File: config.mk
export PLATFORM = ihp-sg13g2
export DESIGN_NAME = pwm_bank
export DESIGN_NICKNAME = d
export VERILOG_FILES = /design/src/rtl/pwm_pkg.sv /design/src/rtl/pwm_channel.sv /design/src/rtl/pwm_bank.sv
export SDC_FILE = /design/constraint.sdc
export NUM_CORES = 2
export LEC_CHECK = 0
export ABC_AREA = 1
export BUFFER_PORTS_ARGS = -buffer_cell sg13g2_buf_2
export CORE_MARGIN = 20
export CORE_UTILIZATION = 64
export DETAILED_ROUTE_END_ITERATION = 12
export GPL_TIMING_DRIVEN = 0
export PLACE_DENSITY = 0.83
export SYNTH_ARGS = -nofsm -noshare
export SYNTH_HDL_FRONTEND = slang
export SYNTH_SLANG_ARGS = --single-unit
File: constraint.sdc
create_clock -name CLK -period 3.91 [get_ports CLK]
set_input_delay 1.173 -clock CLK [delete_from_list [all_inputs] [get_ports CLK]]
set_output_delay 1.173 -clock CLK [all_outputs]
set_load 0.02 [all_outputs]
File: src/rtl/pwm_pkg.sv
// Shared encodings for the PWM bank: register selects, CTRL bit positions,
// and the counter direction type used by center-aligned channels.
package pwm_pkg;

    localparam logic [1:0] SEL_PERIOD = 2'd0;
    localparam logic [1:0] SEL_DUTY   = 2'd1;
    localparam logic [1:0] SEL_CTRL   = 2'd2;

    localparam int CTRL_EN     = 0;
    localparam int CTRL_CENTER = 1;
    localparam int CTRL_INV    = 2;

    typedef enum logic {
        UP   = 1'b0,
        DOWN = 1'b1
    } dir_e;

endpackage

File: src/rtl/pwm_channel.sv
// One PWM channel: shadow/active period and duty, up or up/down counter,
// compare, and registered output plus period-boundary pulse.
module pwm_channel
    import pwm_pkg::*;
#(
    parameter int CNT_W = 28
) (
    input  logic             clk,
    input  logic             rst_n,
    input  logic             wr_per,
    input  logic             wr_duty,
    input  logic             wr_ctrl,
    input  logic [CNT_W-1:0] wr_data,
    input  logic             sync,
    output logic             pwm_out,
    output logic             cyc_end
);

    logic [CNT_W-1:0] cnt_q, cnt_d;
    logic [CNT_W-1:0] per_sh_q, per_sh_d;
    logic [CNT_W-1:0] duty_sh_q, duty_sh_d;
    logic [CNT_W-1:0] per_act_q, per_act_d;
    logic [CNT_W-1:0] duty_act_q, duty_act_d;
    logic [2:0]       ctrl_q, ctrl_d;
    dir_e             dir_q, dir_d;
    logic             run_q, run_d;
    logic             pwm_q, pwm_d;
    logic             cyc_q, cyc_d;

    logic [CNT_W-1:0] per_m1;
    logic             en;
    logic             raw;
    logic             center_bnd;

    always_comb begin
        cnt_d      = cnt_q;
        per_sh_d   = per_sh_q;
        duty_sh_d  = duty_sh_q;
        per_act_d  = per_act_q;
        duty_act_d = duty_act_q;
        ctrl_d     = ctrl_q;
        dir_d      = dir_q;
        run_d      = run_q;
        cyc_d      = 1'b0;

        if (wr_per)  per_sh_d  = wr_data;
        if (wr_duty) duty_sh_d = wr_data;
        if (wr_ctrl) ctrl_d    = wr_data[2:0];

        en         = ctrl_q[CTRL_EN];
        per_m1     = (per_act_q != '0) ? per_act_q - CNT_W'(1) : '0;
        raw        = en && (per_act_q != '0) && (cnt_q < duty_act_q);
        center_bnd = (cnt_q == '0) && ((dir_q == DOWN) || !run_q);

        if (!en) begin
            cnt_d      = '0;
            dir_d      = UP;
            per_act_d  = per_sh_q;
            duty_act_d = duty_sh_q;
            run_d      = 1'b0;
        end else begin
            run_d = 1'b1;
            if (sync) begin
                cnt_d      = '0;
                dir_d      = UP;
                per_act_d  = per_sh_q;
                duty_act_d = duty_sh_q;
            end else if (per_act_q == '0) begin
                // Idle period: keep following the shadow so a later PERIOD write can start it.
                cnt_d      = '0;
                dir_d      = UP;
                per_act_d  = per_sh_q;
                duty_act_d = duty_sh_q;
            end else if (!ctrl_q[CTRL_CENTER] || (per_act_q == CNT_W'(1))) begin
                dir_d = UP;
                if (cnt_q >= per_m1) begin
                    cnt_d      = '0;
                    per_act_d  = per_sh_q;
                    duty_act_d = duty_sh_q;
                    cyc_d      = 1'b1;
                end else begin
                    cnt_d = cnt_q + CNT_W'(1);
                end
            end else if (center_bnd) begin
                // The boundary cycle itself sits at 0, so the next period resumes at 1.
                per_act_d  = per_sh_q;
                duty_act_d = duty_sh_q;
                cyc_d      = 1'b1;
                dir_d      = UP;
                cnt_d      = (per_sh_q > CNT_W'(1)) ? CNT_W'(1) : '0;
            end else if (dir_q == DOWN) begin
                cnt_d = cnt_q - CNT_W'(1);
            end else if (cnt_q >= per_m1) begin
                dir_d = DOWN;
                cnt_d = per_m1 - CNT_W'(1);
            end else begin
                cnt_d = cnt_q + CNT_W'(1);
            end
        end

        pwm_d = raw ^ ctrl_q[CTRL_INV];
    end

    always_ff @(posedge clk or negedge rst_n) begin
        if (!rst_n) begin
            cnt_q      <= '0;
            per_sh_q   <= '0;
            duty_sh_q  <= '0;
            per_act_q  <= '0;
            duty_act_q <= '0;
            ctrl_q     <= '0;
            dir_q      <= UP;
            run_q      <= 1'b0;
            pwm_q      <= 1'b0;
            cyc_q      <= 1'b0;
        end else begin
            cnt_q      <= cnt_d;
            per_sh_q   <= per_sh_d;
            duty_sh_q  <= duty_sh_d;
            per_act_q  <= per_act_d;
            duty_act_q <= duty_act_d;
            ctrl_q     <= ctrl_d;
            dir_q      <= dir_d;
            run_q      <= run_d;
            pwm_q      <= pwm_d;
            cyc_q      <= cyc_d;
        end
    end

    assign pwm_out = pwm_q;
    assign cyc_end = cyc_q;

endmodule

File: src/rtl/pwm_bank.sv
// Multi-channel PWM bank: decodes the single register-write port into
// per-channel strobes and fans the global sync out to every channel.
module pwm_bank
    import pwm_pkg::*;
#(
    parameter int NUM_CH = 8,
    parameter int CNT_W  = 28,
    parameter int CH_W   = 5
) (
    input  logic              CLK,
    input  logic              RST_N,
    input  logic              wr_en,
    input  logic [CH_W-1:0]   wr_ch,
    input  logic [1:0]        wr_sel,
    input  logic [CNT_W-1:0]  wr_data,
    input  logic              sync,
    output logic [NUM_CH-1:0] pwm_out,
    output logic [NUM_CH-1:0] cyc_end
);

    logic wr_per_sel, wr_duty_sel, wr_ctrl_sel;

    assign wr_per_sel  = wr_en && (wr_sel == SEL_PERIOD);
    assign wr_duty_sel = wr_en && (wr_sel == SEL_DUTY);
    assign wr_ctrl_sel = wr_en && (wr_sel == SEL_CTRL);

    // Indices at or above NUM_CH match no instance, so such writes fall away.
    for (genvar i = 0; i < NUM_CH; i++) begin : g_ch
        logic hit;
        assign hit = (wr_ch == CH_W'(i));

        pwm_channel #(
            .CNT_W (CNT_W)
        ) u_ch (
            .clk     (CLK),
            .rst_n   (RST_N),
            .wr_per  (wr_per_sel && hit),
            .wr_duty (wr_duty_sel && hit),
            .wr_ctrl (wr_ctrl_sel && hit),
            .wr_data (wr_data),
            .sync    (sync),
            .pwm_out (pwm_out[i]),
            .cyc_end (cyc_end[i])
        );
    end

endmodule
==> qor.yml <==
cap_violations: 0
final_core_util: 0.726
drive_above_1_share: 0.113
via_count: 75800
fp.coreArea_sq_um: 208000
ys_seq_elements: 1176
total_power_mw: 35.5
synth-seq-area-share: 0.426
cpMostUsedCell: "nor2_2"
grt_pass1_vias: 70400
path_class: "register to register"
p_per_area_nw_per_um2: 235
port_buffers: 51
violations: "fanout limit"
drt_first_pass_iters: 5
peakVddDrop_mv: 20.2
rr_startpoint: "g_ch[0].u_ch.cnt_q[0]"
area_growth_pct: 11.8
crit_arrival_ns: 4.06
cts_tree: "done"
die_y_microns: 500
rows: 120
hold_violations: 0
worstSetupEndpoint: "g_ch[0].u_ch.duty_act_q[12]"
syn_nets: 10200
leakagePower_nw: 4620
setup_viol: 0
r2r_slack_ns: 0.14
start_util: 0.649
routedLengthmetal2_mm: 150
ant_nets: 0
overflow: 0
reg2reg_to: "g_ch[0].u_ch.duty_act_q[12]"
dieArea_sq_um: 250000
nNetsFinal: 11100
clock-sinks: 1176
slew_headroom: 0.749
final_common_cell: "nand2_1"
cp-start-kind: "register"
nWellTaps: 0
route.metal4.wl_mm: 34.1
holdBufCountCts: 0
worstMarginPinSlew_ns: 0.629
fin_crit_ns: 3.77
timing.final.max_slew_violations: 0
clock_latency_ns: 0.43
fin_crit_sh: 0.964
worstHoldPathCells: 0
grt_use_total: 0.171
grt_pass1_wl_mm: 511
pre_cts_slack_ns: -0.489
rr_worst_depth: 37
fin_worst_skew_ns: 0.0253
drc: 0
cts-htree-levels: 5
clk_pin_slew_ns: 0.03
route.metal3.wl_mm: 159
hp-class: "register to register"
root_buffer: "buf_16"
holdWs_ns: 0.229
routabilityCongestion: 0.514
cp-end-kind: "register"
status: "complete, but fails checks"
grt_max_degree: 17
critPathLaunch: "g_ch[0].u_ch.cnt_q[0]"
vias_per_cell: 6.85
wl_mm: 346
max_freq_ghz: 0.265
nFillCells: 9374
cts_buffers: 196
stdcell_count: 11100
clockBufferDepth: 4
io_pins: 55
synth_area_sq_um: 135000
synth_warnings: 1
final_cell_mix: "nand2_1 (1,997), dfrbpq_1 (1,176), o21ai_1 (1,156)"
slowest_stage: "dfrbpq_1"
hpwl_mm: 265
hold_start: "g_ch[3].u_ch.ctrl_q[0]"
wl_per_cell_microns: 31.3
place_inst: 10800
fanout_violations: 1
synth_cell_types: 37
postSynthAreaPerCell_sq_um: 13.4
critical_path.max_fanout: 8
synth_top_flop_cell: "dfrbpq_1"
critPathRequiredTime_ns: 4.20
drtIter0Drc: 6061
antenna_found_initial: 3
critPathMaxStageDelay_ns: 0.17
die-width_microns: 500
syn_inst: 10100
setup_ws_ns: 0.141
==> report_power, final <==
part,internal (mW),total (mW),switching [mW]
logic,2.07,6.05,3.98
clock network,7.77,11.7,3.89
registers,17.4,17.7,0.355
==> synthesized netlist by cell type, types with 6 or more instances <==
cell | n | share of area
nand2_1 | 2035 | 0.11
dfrbpq_1 | 1176 | 0.43
o21ai_1 | 1156 | 0.078
inv_1 | 1103 | 0.044
nor2_1 | 819 | 0.044
a21oi_1 | 646 | 0.043
nand3_1 | 598 | 0.040
buf_1 | 460 | 0.025
nor3_1 | 267 | 0.018
a22oi_1 | 193 | 0.015
nor2_2 | 188 | 0.015
xnor2_1 | 167 | 0.018
buf_2 | 142 | 0.0095
buf_8 | 131 | 0.023
buf_4 | 126 | 0.014
nand2_2 | 124 | 0.010
nand4_1 | 118 | 0.0095
nand2b_1 | 104 | 0.0070
nor4_1 | 101 | 0.0081
nor2b_1 | 96 | 0.0064
mux2_1 | 90 | 0.012
nand3b_1 | 57 | 0.0054
inv_2 | 44 | 0.0024
and2_1 | 36 | 0.0024
a21o_1 | 30 | 0.0028
a221oi_1 | 27 | 0.0029
nor3_2 | 24 | 0.0029
and3_1 | 10 | 0.00094
inv_4 | 10 | 0.00081
or2_1 | 7 | 0.00047
buf_16 | 6 | 0.0020
xor2_1 | 6 | 0.00064
==> per-layer routing <==
metal | share of wire | GRT usage
Metal4 | 0.099 | 0.0161
Metal2 | 0.43 | 0.385
Metal3 | 0.46 | 0.289
Metal5 | 0.0081 | 0.00242
==> sequential cells by signal (all words and copies together), names as in the netlist <==
register / count
g_ch.u_ch.duty_sh_q: 224
g_ch.u_ch.run_q: 8
g_ch.u_ch.cyc_end: 8
g_ch.u_ch.duty_act_q: 224
g_ch.u_ch.cnt_q: 224
g_ch.u_ch.per_sh_q: 224
g_ch.u_ch.ctrl_q: 24
g_ch.u_ch.per_act_q: 224
g_ch.u_ch.pwm_out: 8
g_ch.u_ch.dir_q: 8
==> cell families (layout without fill, tap and decap cells) <==
| family | count (synthesis) | count (layout) | synth area share |
|---|---|---|---|
| simple gates | 4596 | 4596 | 0.281 |
| compound gates | 2055 | 2055 | 0.142 |
| buf+inv | 2022 | 2975 | 0.120 |
| flops | 1176 | 1176 | 0.426 |
| xor+xnor | 173 | 173 | 0.0186 |
| mux | 90 | 90 | 0.0121 |
| other cells | 0 | 2 | 0 |
==> final cells by class <==
cell class / instances / area, sq um / area share
antenna: 2 / 10.9 / 0.0000720
inverter: 1157 / 6450 / 0.0427
clock buffer: 209 / 9480 / 0.0627
buffer: 863 / 9820 / 0.0650
timing repair buffer: 746 / 6160 / 0.0408
multi-input combinational: 6914 / 61700 / 0.408
sequential: 1176 / 57600 / 0.381
==> critical path, delay by kind of cell (launching register included) <==
kind / cells / cell delay (ns)
AO/OA/AOI/OAI: 1 / 0.09
buffers and inverters: 15 / 1.49
flip-flops: 1 / 0.17
AND/OR/NAND/NOR: 21 / 1.85
==> per-stage QoR <==
step                      setup TNS [ns]  area (sq um)
after floorplan                        0        135000
after global placement                 -        136000
after detailed placement          -50.87        140000
after CTS                              0        150000
after global routing              -0.816        151000
final                                  0        151000
==> worst min path at each step <==
stage	to
floorplan	g_ch[3].u_ch.run_q
global placement	g_ch[3].u_ch.run_q
detailed placement	g_ch[3].u_ch.run_q
CTS	g_ch[3].u_ch.run_q
global route	g_ch[3].u_ch.per_act_q[13]
finish	g_ch[3].u_ch.run_q
==> timing repair <==
action	4_1_cts	5_1_grt
gates resized for setup	59	199
cloned	0	0
setup endpoints to repair	306	570
setup buffers	4	101
endpoints found under the hold margin	0	0
pin swaps	1	39
(Power assumes the default switching activity.)
